### config.mk
export PLATFORM = ihp-sg13g2
export DESIGN_NAME = multicycle_ctrl
export DESIGN_NICKNAME = d
export VERILOG_FILES = /design/src/rtl/rv_ctrl_pkg.sv /design/src/rtl/mem_wait_timer.sv /design/src/rtl/multicycle_ctrl.sv
export SDC_FILE = /design/constraint.sdc
export NUM_CORES = 1
export LEC_CHECK = 0
export ABC_AREA = 1
export BUFFER_PORTS_ARGS = -buffer_cell sg13g2_buf_2
export CAP_MARGIN = 5
export CORE_UTILIZATION = 58
export DETAILED_ROUTE_END_ITERATION = 16
export PLACE_DENSITY = 0.87
export SLEW_MARGIN = 20
export SYNTH_ARGS = -nofsm -noshare
export SYNTH_HDL_FRONTEND = slang
export SYNTH_HIERARCHICAL = 1
export SYNTH_SLANG_ARGS = --single-unit
### constraint.sdc
create_clock -name clk -period 2.72 [get_ports clk]
set_clock_uncertainty 0.2 [all_clocks]
set_input_delay 0.136 -clock clk [delete_from_list [all_inputs] [get_ports clk]]
set_output_delay 0.136 -clock clk [all_outputs]
set_load 0.01 [all_outputs]
### src/rtl/rv_ctrl_pkg.sv
// Shared encodings for the RV32I multi-cycle control path: opcodes,
// FSM states, instruction classes and the ALU / write-back select codes.
package rv_ctrl_pkg;

  localparam logic [6:0] OP_R      = 7'b0110011;
  localparam logic [6:0] OP_I      = 7'b0010011;
  localparam logic [6:0] OP_LOAD   = 7'b0000011;
  localparam logic [6:0] OP_STORE  = 7'b0100011;
  localparam logic [6:0] OP_BRANCH = 7'b1100011;
  localparam logic [6:0] OP_JAL    = 7'b1101111;
  localparam logic [6:0] OP_LUI    = 7'b0110111;

  typedef enum logic [2:0] {
    S_IF, S_ID, S_EX, S_MEM, S_WB, S_HALT
  } state_t;

  typedef enum logic [2:0] {
    C_R, C_I, C_LOAD, C_STORE, C_BRANCH, C_JAL, C_LUI, C_ILL
  } cls_t;

  localparam logic [1:0] ALU_ADD = 2'b00;
  localparam logic [1:0] ALU_SUB = 2'b01;
  localparam logic [1:0] ALU_FUN = 2'b10;

  localparam logic [1:0] WB_ALU = 2'b00;
  localparam logic [1:0] WB_MEM = 2'b01;
  localparam logic [1:0] WB_PC4 = 2'b10;

  // Map a raw opcode onto the instruction class the FSM sequences by.
  function automatic cls_t decode_op(input logic [6:0] op);
    cls_t c;
    case (op)
      OP_R:      c = C_R;
      OP_I:      c = C_I;
      OP_LOAD:   c = C_LOAD;
      OP_STORE:  c = C_STORE;
      OP_BRANCH: c = C_BRANCH;
      OP_JAL:    c = C_JAL;
      OP_LUI:    c = C_LUI;
      default:   c = C_ILL;
    endcase
    return c;
  endfunction

endpackage

### src/rtl/mem_wait_timer.sv
// Counts consecutive memory wait cycles while an access is outstanding and
// flags a timeout on the WAIT_MAX-th wait cycle so the FSM can halt.
module mem_wait_timer #(
  parameter int WAIT_MAX = 15
) (
  input  logic clk,
  input  logic rst,
  input  logic active,
  input  logic mem_ready,
  output logic timeout
);

  localparam int CW = $clog2(WAIT_MAX + 1);

  logic [CW-1:0] cnt;

  // The current wait cycle is the WAIT_MAX-th when WAIT_MAX-1 already elapsed.
  assign timeout = active && !mem_ready && (cnt == CW'(WAIT_MAX - 1));

  // Clear whenever the access completes, the FSM is elsewhere, or it faults.
  always_ff @(posedge clk or posedge rst) begin
    if (rst) begin
      cnt <= '0;
    end else if (!active || mem_ready || timeout) begin
      cnt <= '0;
    end else begin
      cnt <= cnt + CW'(1);
    end
  end

endmodule

### src/rtl/multicycle_ctrl.sv
// Multi-cycle RV32I control FSM: sequences fetch, decode, execute, memory
// and write-back, drives datapath enables/selects, counts retired
// instructions and latches a sticky halt on illegal opcode or mem timeout.
module multicycle_ctrl
  import rv_ctrl_pkg::*;
#(
  parameter int CNT_W    = 32,
  parameter int WAIT_MAX = 15
) (
  input  logic             clk,
  input  logic             rst,
  input  logic [6:0]       op,
  input  logic [2:0]       fun,
  input  logic             mem_ready,
  input  logic             br_taken,
  output logic             ir_we,
  output logic             pc_we,
  output logic             pc_sel,
  output logic             mem_re,
  output logic             mem_we,
  output logic             mem_addr_sel,
  output logic             rf_we,
  output logic [1:0]       wb_sel,
  output logic             alu_src_a,
  output logic             alu_src_b,
  output logic [1:0]       alu_op,
  output logic             halted,
  output logic [CNT_W-1:0] retired
);

  state_t state;
  cls_t   cls;
  cls_t   id_cls;
  logic   timeout;
  logic   retire;
  logic   wait_active;

  // funct3 is decoded inside the ALU; the control path never needs it.
  logic   fun_unused;
  assign fun_unused = ^fun;

  assign id_cls      = decode_op(op);
  assign wait_active = (state == S_IF) || (state == S_MEM);

  mem_wait_timer #(
    .WAIT_MAX (WAIT_MAX)
  ) u_wait (
    .clk       (clk),
    .rst       (rst),
    .active    (wait_active),
    .mem_ready (mem_ready),
    .timeout   (timeout)
  );

  // State sequencing, latched instruction class and sticky halt flag.
  always_ff @(posedge clk or posedge rst) begin
    if (rst) begin
      state  <= S_IF;
      cls    <= C_R;
      halted <= 1'b0;
    end else begin
      case (state)
        S_IF: begin
          if (mem_ready) begin
            state <= S_ID;
          end else if (timeout) begin
            state  <= S_HALT;
            halted <= 1'b1;
          end
        end
        S_ID: begin
          cls <= id_cls;
          if (id_cls == C_ILL) begin
            state  <= S_HALT;
            halted <= 1'b1;
          end else begin
            state <= S_EX;
          end
        end
        S_EX: begin
          case (cls)
            C_LOAD, C_STORE: state <= S_MEM;
            C_BRANCH:        state <= S_IF;
            default:         state <= S_WB;
          endcase
        end
        S_MEM: begin
          if (mem_ready) begin
            state <= (cls == C_LOAD) ? S_WB : S_IF;
          end else if (timeout) begin
            state  <= S_HALT;
            halted <= 1'b1;
          end
        end
        S_WB:    state <= S_IF;
        S_HALT:  state <= S_HALT;
        default: state <= S_IF;
      endcase
    end
  end

  // An instruction retires on the cycle it leaves its final state.
  assign retire = ((state == S_EX)  && (cls == C_BRANCH)) ||
                  ((state == S_MEM) && (cls == C_STORE) && mem_ready) ||
                   (state == S_WB);

  // Retired-instruction counter, wraps naturally at 2^CNT_W.
  always_ff @(posedge clk or posedge rst) begin
    if (rst) begin
      retired <= '0;
    end else if (retire) begin
      retired <= retired + CNT_W'(1);
    end
  end

  // Per-state enables and selects; forced quiet while rst is high so no
  // partial access or write escapes once reset rises.
  always_comb begin
    ir_we        = 1'b0;
    pc_we        = 1'b0;
    pc_sel       = 1'b0;
    mem_re       = 1'b0;
    mem_we       = 1'b0;
    mem_addr_sel = 1'b0;
    rf_we        = 1'b0;
    wb_sel       = WB_ALU;
    alu_src_a    = 1'b0;
    alu_src_b    = 1'b0;
    alu_op       = ALU_ADD;
    if (!rst) begin
      case (state)
        S_IF: begin
          mem_re = 1'b1;
          if (mem_ready) begin
            ir_we = 1'b1;
            pc_we = 1'b1;
          end
        end
        S_EX: begin
          case (cls)
            C_R: alu_op = ALU_FUN;
            C_I: begin
              alu_src_b = 1'b1;
              alu_op    = ALU_FUN;
            end
            C_LOAD, C_STORE, C_LUI: alu_src_b = 1'b1;
            C_BRANCH: begin
              alu_op = ALU_SUB;
              pc_we  = br_taken;
              pc_sel = 1'b1;
            end
            C_JAL: begin
              alu_src_a = 1'b1;
              alu_src_b = 1'b1;
              pc_we     = 1'b1;
              pc_sel    = 1'b1;
            end
            default: ;
          endcase
        end
        S_MEM: begin
          mem_addr_sel = 1'b1;
          if (cls == C_LOAD) begin
            mem_re = 1'b1;
          end else if (cls == C_STORE) begin
            mem_we = 1'b1;
          end
        end
        S_WB: begin
          rf_we = 1'b1;
          case (cls)
            C_LOAD:  wb_sel = WB_MEM;
            C_JAL:   wb_sel = WB_PC4;
            default: wb_sel = WB_ALU;
          endcase
        end
        default: ;
      endcase
    end
  end

endmodule

### ihp-sg13g2_excerpts/config.mk
# From ihp-sg13g2/config.mk (excerpt)
# A value set with ?= is a default, which the design's own settings replace.
export DONT_USE_CELLS += \
sg13g2_lgcp_1 \
sg13g2_sighold \
sg13g2_slgcp_1 \
sg13g2_dfrbp_2
export IO_PLACER_V ?= Metal2
export IO_PLACER_H ?= Metal3
export CORE_MARGIN ?= 17.5
export PLACE_DENSITY ?= 0.65
export MIN_ROUTING_LAYER    ?= Metal2
export MAX_ROUTING_LAYER    ?= Metal5
### ihp-sg13g2_excerpts/tech.lef
# From ihp-sg13g2/lef/sg13g2_tech.lef (excerpt)
LAYER Metal2
  TYPE ROUTING ;
  DIRECTION VERTICAL ;
  PITCH 0.48 ;
  WIDTH 0.20 ;
END Metal2
LAYER Metal3
  TYPE ROUTING ;
  DIRECTION HORIZONTAL ;
  PITCH 0.42 ;
  WIDTH 0.20 ;
END Metal3
LAYER Metal4
  TYPE ROUTING ;
  DIRECTION VERTICAL ;
  PITCH 0.48 ;
  WIDTH 0.20 ;
END Metal4
LAYER Metal5
  TYPE ROUTING ;
  DIRECTION HORIZONTAL ;
  PITCH 0.42 ;
  WIDTH 0.20 ;
END Metal5
# From ihp-sg13g2/lef/sg13g2_stdcell.lef (excerpt)
SITE CoreSite
  CLASS CORE ;
  SIZE 0.48 BY 3.78 ;
END CoreSite
### ihp-sg13g2_excerpts/setRC.tcl
# From ihp-sg13g2/setRC.tcl (excerpt)
# kohm/um and pF/um, for estimates until the routed wires are extracted.
set_layer_rc -layer Metal2 -resistance 2.53519E-03 -capacitance 1.69121E-04
set_layer_rc -layer Metal3 -resistance 1.54329E-03 -capacitance 1.82832E-04
set_layer_rc -layer Metal4 -resistance 6.31424E-04 -capacitance 1.66454E-04
set_layer_rc -layer Metal5 -resistance 6.84051E-04 -capacitance 8.57431E-05
set_wire_rc -signal -resistance 2.07259E-03 -capacitance 1.73072E-04
set_wire_rc -clock -resistance 2.48603E-03 -capacitance 1.44812E-04
### ihp-sg13g2_excerpts/cells.lib
/* Excerpt of the cell library that the flow read, with its values unchanged. Cells: for some kinds
   of gate, the type with the most instances after synthesis of run 1. Some cells of the worst setup
   path after synthesis of run 1 are included. Some of that path's arcs have their delay table, in
   full. Everything else is left out. */
/* ihp-sg13g2/lib/sg13g2_stdcell_typ_1p20V_25C.lib */
library (sg13g2_stdcell_typ_1p20V_25C) {
  delay_model : table_lookup;
  capacitive_load_unit (1,pf);
  leakage_power_unit : "1pW";
  time_unit : "1ns";
  voltage_unit : "1V";
  input_threshold_pct_fall : 50;
  input_threshold_pct_rise : 50;
  nom_temperature : 25;
  nom_voltage : 1.2;
  output_threshold_pct_fall : 50;
  output_threshold_pct_rise : 50;
  slew_lower_threshold_pct_fall : 20;
  slew_lower_threshold_pct_rise : 20;
  slew_upper_threshold_pct_fall : 80;
  slew_upper_threshold_pct_rise : 80;
  operating_conditions (sg13g2_stdcell_typ_1p20V_25C) {
    process : 1;
    temperature : 25;
    voltage : 1.2;
  }
  lu_table_template (TIMING_DELAY_7x7ds1) {
    variable_1 : input_net_transition;
    variable_2 : total_output_net_capacitance;
  }
  cell (sg13g2_dfrbpq_1) {
    area : 48.9888;
    cell_leakage_power : 510.516;
    pin (Q) {
      direction : "output";
      function : "IQ";
    }
    pin (CLK) {
      direction : "input";
      capacitance : 0.00276968;
    }
    pin (D) {
      direction : "input";
      capacitance : 0.00141962;
    }
    pin (RESET_B) {
      direction : "input";
      capacitance : 0.00508666;
    }
    ff (IQ,IQN) {
      clear : "RESET_B'";
      clocked_on : "CLK";
      next_state : "D";
    }
  }
  cell (sg13g2_inv_1) {
    area : 5.4432;
    cell_leakage_power : 63.0032;
    pin (Y) {
      direction : "output";
      function : "!(A)";
      timing () {
        related_pin : "A";
        timing_sense : negative_unate;
        timing_type : combinational;
        cell_rise (TIMING_DELAY_7x7ds1) {
          index_1 ("0.0186, 0.0966, 0.174, 0.3294, 0.6408, 1.263, 2.5074");
          index_2 ("0.001, 0.0234, 0.039, 0.0648, 0.108, 0.18, 0.3");
          values ( \
            "0.0205647, 0.0848969, 0.128137, 0.199515, 0.318905, 0.518173, 0.849492", \
            "0.0398334, 0.127379, 0.172342, 0.243951, 0.363448, 0.563548, 0.894211", \
            "0.0494593, 0.16103, 0.211237, 0.285953, 0.405855, 0.604919, 0.93662", \
            "0.06145, 0.213087, 0.276414, 0.363301, 0.491278, 0.693125, 1.02497", \
            "0.0755205, 0.288689, 0.374069, 0.487653, 0.64212, 0.86334, 1.20383", \
            "0.0904964, 0.386189, 0.508826, 0.663145, 0.869187, 1.1435, 1.52963", \
            "0.103076, 0.507299, 0.680755, 0.904929, 1.19043, 1.56201, 2.05537" \
          );
        }
      }
    }
    pin (A) {
      direction : "input";
      capacitance : 0.00286745;
    }
  }
  cell (sg13g2_nand2_1) {
    area : 7.2576;
    cell_leakage_power : 81.2456;
    pin (Y) {
      direction : "output";
      function : "!(A*B)";
    }
    pin (A) {
      direction : "input";
      capacitance : 0.00288593;
    }
    pin (B) {
      direction : "input";
      capacitance : 0.00297812;
    }
  }
  cell (sg13g2_nor2_1) {
    area : 7.2576;
    cell_leakage_power : 82.9235;
    pin (Y) {
      direction : "output";
      function : "!(A+B)";
    }
    pin (A) {
      direction : "input";
      capacitance : 0.00304068;
    }
    pin (B) {
      direction : "input";
      capacitance : 0.00291906;
    }
  }
  cell (sg13g2_nor3_1) {
    area : 9.072;
    pin (Y) {
      direction : "output";
      function : "!(A+B+C)";
      timing () {
        related_pin : "C";
        timing_sense : negative_unate;
        timing_type : combinational;
        cell_rise (TIMING_DELAY_7x7ds1) {
          index_1 ("0.0186, 0.0966, 0.174, 0.3294, 0.6408, 1.263, 2.5074");
          index_2 ("0.001, 0.0234, 0.039, 0.0648, 0.108, 0.18, 0.3");
          values ( \
            "0.05497, 0.255903, 0.392517, 0.618077, 0.995398, 1.62475, 2.67217", \
            "0.079928, 0.28532, 0.42247, 0.648649, 1.02742, 1.6559, 2.70405", \
            "0.0963977, 0.315647, 0.452484, 0.678887, 1.0568, 1.68655, 2.73439", \
            "0.11943, 0.375461, 0.516709, 0.74326, 1.12112, 1.75048, 2.79877", \
            "0.152682, 0.473243, 0.633798, 0.873176, 1.25466, 1.88333, 2.93113", \
            "0.200094, 0.611651, 0.809913, 1.09075, 1.50509, 2.14683, 3.19143", \
            "0.268871, 0.802406, 1.05985, 1.41127, 1.91209, 2.6306, 3.7215" \
          );
        }
      }
    }
    pin (A) {
      direction : "input";
      capacitance : 0.00301098;
    }
    pin (B) {
      direction : "input";
      capacitance : 0.00302226;
    }
    pin (C) {
      direction : "input";
      capacitance : 0.00289876;
    }
  }
}
The excerpt's cells in the synthesized netlist of run 1
- instances and area (cell type ; count ; area (µm²)):
    dfrbpq_1 ; 43 ; 2106.5
    nand2_1 ; 40 ; 290.3
    nor2_1 ; 35 ; 254.0
    inv_1 ; 30 ; 163.3
    nor3_1 ; 19 ; 172.4
    other types (21) ; 102 ; 1119.4
    all cells ; 269 ; 4105.9

Worst setup path after synthesis of run 1, arc by arc
OpenSTA, ideal clock, no wires.
- path type: input-to-output
- arrival at the input port: 0.1360 ns
- arc by arc (cell type ; timing arc ; edges ; input slew (ns) ; fanout ; output load (pF) ; cell delay (ns) ; arrival at the output (ns)):
    inv_1 ; A->Y ; fall->rise ; 0.0000 ; 41 ; 0.2044 ; 0.5749 ; 0.7109
    nand2_1 ; B->Y ; rise->fall ; 0.8277 ; 4 ; 0.0113 ; 0.2356 ; 0.9464
    nor3_1 ; C->Y ; fall->rise ; 0.1749 ; 3 ; 0.0158 ; 0.2420 ; 1.1884
    and2_1 ; A->X ; rise->rise ; 0.2452 ; 1 ; 0.0100 ; 0.1622 ; 1.3506
- arrival time: 1.3506 ns
- required time: 2.3840 ns
- setup slack: 1.0334 ns

==> results_dict.tcl, run 1 <==
set metrics [dict create \
    rows 21 \
    worst-r2r-cell-count 10 \
    nFillCells 302 \
    setup_viol 0 \
    ys.warnings.count 4 \
    tapCellCount 0 \
    grt_pass1_vias 1948 \
    wl_mm 7.30 \
    finalCritPeriodShare_pct 60.4 \
    reg2reg_setup_slack_ns 1.08 \
    preCtsSetupSlack_ns 1.08 \
    setup_ws_ns 1.08 \
    antenna_found_initial 0 \
    r2r_end "retired[28]" \
    cp_max_fo 6 \
    ctsHoldBuffers 2 \
    worst_pin_slew_ns 0.262 \
    ys_ff_latch 43 \
    syn_area_um2 4110 \
    cts_resized 0 \
    clkSinkCount 43 \
    cts_tree "done" \
    min_to "cls[0]" \
    fin_crit_ns 1.64 \
    vias 1920 \
    start_kind "register" \
    grt_pass1_wl_mm 11.8 \
    crit_family "simple AND/OR/NAND/NOR gates" \
    dp_hpwl_mm 5.88 \
    initial_core_util_pct 61.9 \
    power_frac_clock_pct 17.3 \
    power.net_switching_mw 0.350 \
    wl_per_cell_um 21.0 \
    hold_viol 0 \
    end_kind "register" \
    critPathMostFrequentCell "nand2_1" \
    yosys.cell_types.count 26 \
    p_seq_share_pct 65.7 \
    drt-pass1-iter-count 4 \
    drv_fanout 0 \
    holdPathStages 5 \
    avgSynthCellArea_um2 15.3 \
    die_h_um 119 \
    nets 359 \
    insertion_delay_ns 0.23 \
    drv_cap 0 \
    cts_setup_buffers 0 \
    fp.coreArea_um2 6630 \
    slew-limit-headroom_pct 89.6 \
    syn_nets 283 \
    irDropWorstVdd_mv 3.10 \
    synth_cells 269 \
    track_usage_pct 7.46 \
    cp.required_ns 2.64 \
    cts_root_buffer "buf_4" \
    crit_path_max_incr_delay_ns 0.26 \
    rsz0062_at_grt "no" \
    dieArea_um2 14200 \
    numCtsBuffers 9 \
    p_sw_share_pct 22.9 \
    powerDensity_nw_per_um2 315 \
    arrival_ns 1.56 \
    clock.fmax_mhz 609 \
    critPathKind "reg -> reg" \
    worstReg2RegStart "retired[5]" \
    crit_path_cell_trace "nand2_1, nor2_1, nand2b_1, nor2_2, nor2b_1, nand3_1, nor2_2, nand2_1, nand2_1, nand2_1" \
    p_leak_nw 137 \
    die_w_um 119 \
    antenna_left 0 \
    io_buffers 56 \
    drtIter0Drc 73 \
    syn2layout_area_growth_pct 18.3 \
    clock_path_buffers 2 \
    cp_num_buf_inv 0 \
    drive_above_1_share_pct 23.9 \
    grt_max_degree 9 \
    intPower_mw 1.18 \
    clk_pin_slew_ns 0.04 \
    drc 0 \
    antennaDiodeCount 0 \
    hp-class "in -> reg" \
    synth_top_flop_cell "dfrbpq_1" \
    comb_power_share_pct 17.0 \
    cp_slowest_cell "dfrbpq_1" \
    outcome "completed" \
    fin_tns_setup_ns 0 \
    pin_count 60 \
    slew_viol_final 0 \
    place.gp.congestion 0.487 \
    ys_seq_area_share_pct 51.3 \
    overflow 0 \
    min_from "op[6]" \
    viasPerCell 5.52 \
    h-tree-depth 3 \
]
[power by group through the flow]
| stage | logic [mW] | clock network [mW] | registers (mW) |
|---|---|---|---|
| 2_1_floorplan | 0.163 | 0 | 1.01 |
| 3_3_place_gp | 0.244 | 0 | 1.01 |
| 3_5_place_dp | 0.254 | 0 | 1.01 |
| 4_1_cts | 0.260 | 0.271 | 1.00 |
| 5_1_grt | 0.289 | 0.298 | 1.01 |
| 6_report | 0.260 | 0.264 | 1.00 |
[per-layer routing]
metal	wire length, um	vias up	GRT usage, %
Metal1	-	1059	-
Metal2	4180	818	20.3
Metal5	0	-	0
Metal4	222	0	0.0668
Metal3	2890	43	10.6
[state kept, by name, indices dropped and copies added, names as in the netlist]
signal / count
state: 3
halted: 1
retired: 32
cls: 3
u_wait/cnt: 4
[logic make-up (layout without fill, tap and decap cells)]
| logic type | Yosys count | count (layout) | share of synthesized area, % |
|---|---|---|---|
| AO/OA/AOI/OAI | 20 | 20 | 4.55 |
| XOR/XNOR | 21 | 21 | 7.42 |
| buffers and inverters | 33 | 112 | 4.68 |
| flip-flops | 43 | 43 | 51.3 |
| AND/OR/NAND/NOR | 152 | 152 | 32.0 |
[layout make-up]
class | count | area [um^2] | area share, %
clock buffers | 9 | 131 | 2.69
clock inverters | 5 | 27.2 | 0.561
inverters | 33 | 192 | 3.96
multi-input cells | 193 | 1810 | 37.2
flip-flops and latches | 43 | 2110 | 43.4
repair buffers | 65 | 591 | 12.2
[layout by cell type, fill, tap and decap left out]
| cell | n |
|---|---|
| o21ai_1 | 6 |
| buf_4 | 9 |
| nand2b_2 | 1 |
| nor2_2 | 6 |
| and2_1 | 5 |
| xor2_1 | 6 |
| nor3_1 | 19 |
| a22oi_1 | 1 |
| nand4_1 | 6 |
| dlygate4sd3_1 | 2 |
| inv_1 | 35 |
| xnor2_1 | 15 |
| nor2b_2 | 1 |
| buf_1 | 7 |
| a21oi_1 | 12 |
| nand3b_1 | 1 |
| inv_4 | 2 |
| dfrbpq_1 | 43 |
| nor4_1 | 1 |
| buf_2 | 56 |
| nand2_1 | 40 |
| nand3_1 | 13 |
| nor3_2 | 3 |
| nor2b_1 | 13 |
| a21o_1 | 1 |
| inv_2 | 1 |
| nor2_1 | 35 |
| and3_1 | 2 |
| nand2b_1 | 2 |
| nand2_2 | 4 |
[stage by stage]
step / std cells / power, mW / utilization (%) / hold WS (ns) / instance area (um^2)
6_report: 348 / 1.53 / 73.2 / 0.00637 / 4860
5_1_grt: 348 / 1.60 / 73.2 / 0.0217 / 4860
2_1_floorplan: 269 / 1.17 / - / 0.0696 / 4110
3_5_place_dp: 332 / 1.27 / 70.4 / 0.0881 / 4660
3_3_place_gp: 332 / 1.25 / 70.4 / 0.0789 / 4660
4_1_cts: 348 / 1.53 / 73.2 / 0.00557 / 4860
[synth_stat cells (2+ instances only)]
cell type	n	area [um^2]
dfrbpq_1	43	2110
nand2_1	40	290
nor2_1	35	254
inv_1	30	163
nor3_1	19	172
xnor2_1	15	218
nand3_1	13	118
nor2b_1	13	118
a21oi_1	12	109
nand4_1	6	65.3
nor2_2	6	65.3
o21ai_1	6	54.4
xor2_1	6	87.1
and2_1	5	45.4
nand2_2	4	43.5
nor3_2	3	49.0
and3_1	2	25.4
inv_4	2	21.8
nand2b_1	2	18.1
[worst max path at each step]
| stage | start | to | slack, ns | cells past startpoint |
|---|---|---|---|---|
| 2_1_floorplan | rst | alu_src_a | 1.03 | 4 |
| 3_3_place_gp | retired[5] | retired[28] | 1.16 | 10 |
| 3_5_place_dp | retired[5] | retired[28] | 1.08 | 10 |
| 4_1_cts | retired[5] | retired[28] | 1.07 | 10 |
| 5_1_grt | retired[5] | retired[28] | 0.88 | 10 |
| 6_report | retired[5] | retired[28] | 1.08 | 10 |
[worst min-delay path, delay by kind of cell]
kind,cells,cell delay (ns)
and+or+nand+nor,2,0.12
AOI/OAI and AO/OA,2,0.08
buffers and inverters,1,0.06
No activity file was read; power rests on OpenSTA's default activity.
==> inputs of run 2 (changes only) <==
--- a/config.mk
+++ b/config.mk
@@ -8,9 +8,9 @@
 export ABC_AREA = 1
 export BUFFER_PORTS_ARGS = -buffer_cell sg13g2_buf_2
 export CAP_MARGIN = 5
-export CORE_UTILIZATION = 58
+export CORE_UTILIZATION = 54
 export DETAILED_ROUTE_END_ITERATION = 16
-export PLACE_DENSITY = 0.87
+export PLACE_DENSITY = 0.81
 export SLEW_MARGIN = 20
 export SYNTH_ARGS = -nofsm -noshare
 export SYNTH_HDL_FRONTEND = slang
==> constraint.sdc (replaced) <==
create_clock -name clk -period 1.55 [get_ports clk]
set_clock_uncertainty 0.2 [all_clocks]
set_input_delay 0.0775 -clock clk [delete_from_list [all_inputs] [get_ports clk]]
set_output_delay 0.0775 -clock clk [all_outputs]
set_load 0.01 [all_outputs]
==> results_dict.tcl, run 2 (synthesis results as in run 1) <==
set metrics [dict create \
    place.gp.congestion 0.486 \
    track_usage_pct 7.20 \
    numCtsBuffers 9 \
    critPathKind "in -> reg" \
    final_common_cell "buf_2" \
    end_kind "register" \
    dp_hpwl_mm 5.74 \
    grt_pass1_wl_mm 12.0 \
    initial_core_util_pct 56.8 \
    clock.fmax_mhz 670 \
    tapCellCount 0 \
    io_buffers 56 \
    wl_mm 7.47 \
    clock_path_buffers 2 \
    antenna_found_initial 0 \
    dieArea_um2 14900 \
    slew-limit-headroom_pct 88.6 \
    powerDensity_nw_per_um2 521 \
    worst_pin_slew_ns 0.286 \
    clk_pin_slew_ns 0.04 \
    h-tree-depth 3 \
    grt_max_degree 9 \
    syn2layout_area_growth_pct 27.7 \
    final_cell_mix "buf_2 (58), dfrbpq_1 (40), nand2_1 (39)" \
    drtIter0Drc 118 \
    power_mw 2.73 \
    outcome "completed" \
    antennaDiodeCount 0 \
    fp.coreArea_um2 7220 \
    viasPerCell 5.21 \
    largestRegisters "retired: 32 flops, u_wait/cnt: 4 flops" \
    arrival_ns 1.39 \
    slew_viol_final 0 \
    drive_above_1_share_pct 25.2 \
    insertion_delay_ns 0.22 \
    nFillCells 343 \
    drv_fanout 0 \
    drc 0 \
    finalCritPeriodShare_pct 96.3 \
    drv_cap 0 \
    wl_per_cell_um 19.4 \
    start_kind "input port" \
    final_area_um2 5240 \
    drt-pass1-iter-count 4 \
    dpl_cell_area_um2 4830 \
    largest_reg_flops 32 \
    hold_viol 0 \
    cts_root_buffer "buf_4" \
    fin_crit_ns 1.49 \
    cts_tree "done" \
    hp-class "reg -> reg" \
    p_leak_nw 153 \
    grt_pass1_vias 2048 \
    rows 22 \
    die_h_um 122 \
    vias 2007 \
    nets 396 \
    reg2reg_setup_slack_ns 0.09 \
    irDropWorstVdd_mv 7.34 \
    cp.required_ns 1.45 \
    clkSinkCount 43 \
    setup_viol 0 \
    antenna_left 0 \
    cp_max_fo 3 \
    largest-register "retired" \
    pin_count 60 \
    fin_tns_setup_ns 0 \
    die_w_um 122 \
    overflow 0 \
]
[run 2: repair_timing]
item	4_1_cts	5_1_grt
gates resized for setup	0	12
hold buffers	10	0
setup endpoints to repair	1	23
setup buffers	2	4
pin swaps	0	2
hold endpoints to repair	15	0
[run 2: final timing paths]
path                            cells past startpoint   startpoint            end
worst min register to register                      1  retired[12]    retired[12]
max in group asynchronous                           5          rst     retired[7]
min in group asynchronous                           3          rst  u_wait/cnt[0]
worst min-delay path                                1  retired[12]    retired[12]
worst max-delay path                                8        op[2]         cls[1]
worst max register to register                     10       cls[0]     retired[8]
[run 2: where the power goes]
group          internal, mW  switching [mW]
Sequential             1.66          0.0729
Clock                 0.223           0.239
Combinational         0.237           0.306
Total                  2.12           0.617
[run 2: metal layers]
layer	routed length (um)	track usage, %	part of all wire (%)
Metal3	2880	10.5	39
Metal2	4400	19.3	59
Metal4	182	0	2.4
Metal5	0	0	0
[run 2: per-stage QoR]
step | utilization, % | std cells | setup slack (ns) | hold WS [ns]
2_1_floorplan | - | 269 | 0.145 | -0.00974
3_3_place_gp | 66.9 | 355 | 0.0498 | 0.0808
3_5_place_dp | 66.9 | 355 | 0.00748 | 0.0767
4_1_cts | 71.6 | 381 | 0.00531 | 0.0264
5_1_grt | 72.6 | 385 | -0.0229 | 0.110
6_report | 72.6 | 385 | 0.0579 | 0.0907
[run 2: critical path, stage by stage]
cell	delay, ns
dlygate4sd3_1	0.36
buf_2	0.08
nor3_1	0.15
nand2_1	0.12
o21ai_1	0.10
dlygate4sd3_1	0.40
nor2_1	0.05
a21oi_1	0.06
[run 2: cell type report]
cell class	count	area, um^2	area share, %
clock buffers	9	131	2.49
clock inverters	5	27.2	0.519
inverters	33	194	3.70
multi-input cells	193	1840	35.0
flip-flops and latches	43	2110	40.3
repair buffers	102	943	18.0
==> inputs of run 3 (changes only) <==
==> constraint.sdc (replaced) <==
create_clock -name clk -period 1.7 [get_ports clk]
set_clock_uncertainty 0.2 [all_clocks]
set_input_delay 0.085 -clock clk [delete_from_list [all_inputs] [get_ports clk]]
set_output_delay 0.085 -clock clk [all_outputs]
set_load 0.01 [all_outputs]
==> results_dict.tcl, run 3 (synthesis results as in run 1) <==
set metrics [dict create \
    holdWs_ns 0.0202 \
    powerDensity_nw_per_um2 490 \
    drive_above_1_share_pct 23.2 \
    viasPerCell 5.37 \
    nets 369 \
    drt-pass1-iter-count 4 \
    h-tree-depth 3 \
    slew_viol_final 0 \
    worst_pin_slew_ns 0.290 \
    cts_root_buffer "buf_4" \
    grt_pass1_wl_mm 11.4 \
    numCtsBuffers 9 \
    drtIter0Drc 88 \
    fp.coreArea_um2 7220 \
    cp_num_buf_inv 2 \
    arrival_ns 1.49 \
    cts_tree "done" \
    vias 1923 \
    final_cell_mix "buf_2 (56), dfrbpq_1 (43), nand2_1 (40)" \
    pin_count 60 \
    overflow 0 \
    nFillCells 366 \
    dp_cells 333 \
    p_leak_nw 166 \
    fin_tns_setup_ns 0 \
    place.gp.congestion 0.503 \
    setup_viol 0 \
    cts_resized 0 \
    outcome "completed" \
    syn2layout_area_growth_pct 21.6 \
    wl_mm 7.04 \
    crit_path_max_incr_delay_ns 0.23 \
    antenna_left 0 \
    start_kind "register" \
    tapCellCount 0 \
    largest_reg_flops 32 \
    die_h_um 122 \
    clk_pin_slew_ns 0.05 \
    cp_max_fo 4 \
    largestRegisters "retired: 32 flops, u_wait/cnt: 4 flops" \
    cp_slowest_cell "dfrbpq_1" \
    wl_per_cell_um 19.7 \
    largest-register "retired" \
    final_common_cell "buf_2" \
    setup_ws_ns 0.113 \
    antenna_found_initial 0 \
    hp-class "in -> reg" \
    insertion_delay_ns 0.22 \
    rows 22 \
    clock.fmax_mhz 630 \
    dieArea_um2 14900 \
    finalCritPeriodShare_pct 93.3 \
    io_buffers 56 \
    power_mw 2.44 \
    track_usage_pct 6.89 \
    clkSinkCount 43 \
    critPathKind "reg -> reg" \
    fin_crit_ns 1.59 \
    grt_pass1_vias 1907 \
    cp.required_ns 1.61 \
    crit_family "simple AND/OR/NAND/NOR gates" \
    die_w_um 122 \
    slew-limit-headroom_pct 88.4 \
    clock_path_buffers 2 \
    drc 0 \
    irDropWorstVdd_mv 4.45 \
    layout.cells.non_filler 358 \
    initial_core_util_pct 56.8 \
    antennaDiodeCount 0 \
    preCtsSetupSlack_ns 0.120 \
    rsz0062_at_grt "yes" \
    end_kind "register" \
    drv_fanout 0 \
    grt_max_degree 9 \
    drv_cap 0 \
    dp_hpwl_mm 5.63 \
    hold_viol 0 \
    crit_path_cell_trace "nand2_2, nor2_2, inv_1, nor2_2, nor2b_1, nand3_1, buf_1, nor3_1, nor2b_1, nor2_1" \
]
[run 3: worst reg2reg max path, delay by kind of cell (launching register included)]
family | cells | stage delay (ns)
flip-flops | 1 | 0.23
AND/OR/NAND/NOR | 8 | 0.87
buffers and inverters | 2 | 0.17
[run 3: final cells by class]
type	instances	area, um^2	area share, %
Sequential cell	43	2110	42.2
Multi-Input combinational cell	193	1810	36.2
Timing Repair Buffer	75	728	14.6
Inverter	33	192	3.85
Clock buffer	9	131	2.62
Clock inverter	5	27.2	0.545
[run 3: per-stage QoR]
step | cell area (um^2) | utilization [%]
3_5_place_dp | 4670 | 64.7
5_1_grt | 4990 | 69.1
2_1_floorplan | 4110 | -
4_1_cts | 4980 | 68.9
6_report | 4990 | 69.1
3_3_place_gp | 4670 | 64.7
[run 3: final timing paths]
check | from | end | slack, ns | cells after the start
worst max-delay path | retired[0] | retired[31] | 0.11 | 10
worst min-delay path | op[6] | state[0] | 0.02 | 5
worst max register to register | retired[0] | retired[31] | 0.11 | 10
worst min register to register | retired[3] | retired[3] | 0.10 | 1
max in group asynchronous | rst | retired[14] | 0.37 | 5
min in group asynchronous | rst | u_wait/cnt[1] | 0.35 | 3
[run 3: report_power, final]
group | switching, mW | internal (mW)
registers | 0.0924 | 1.51
clock network | 0.219 | 0.203
logic | 0.239 | 0.183
total | 0.551 | 1.89
[run 3: routing by layer]
metal,vias to the layer above,GRT usage (%),routed length (um)
Metal5,-,0,0
Metal4,0,0,67
Metal3,21,10.4,2930
Metal2,830,18.1,4040
Metal1,1072,-,-
[run 3: timing repair]
action,CTS,global route
setup buffers,0,2
endpoints found under the hold margin,13,0
hold buffers,9,0
setup endpoints to repair,0,5
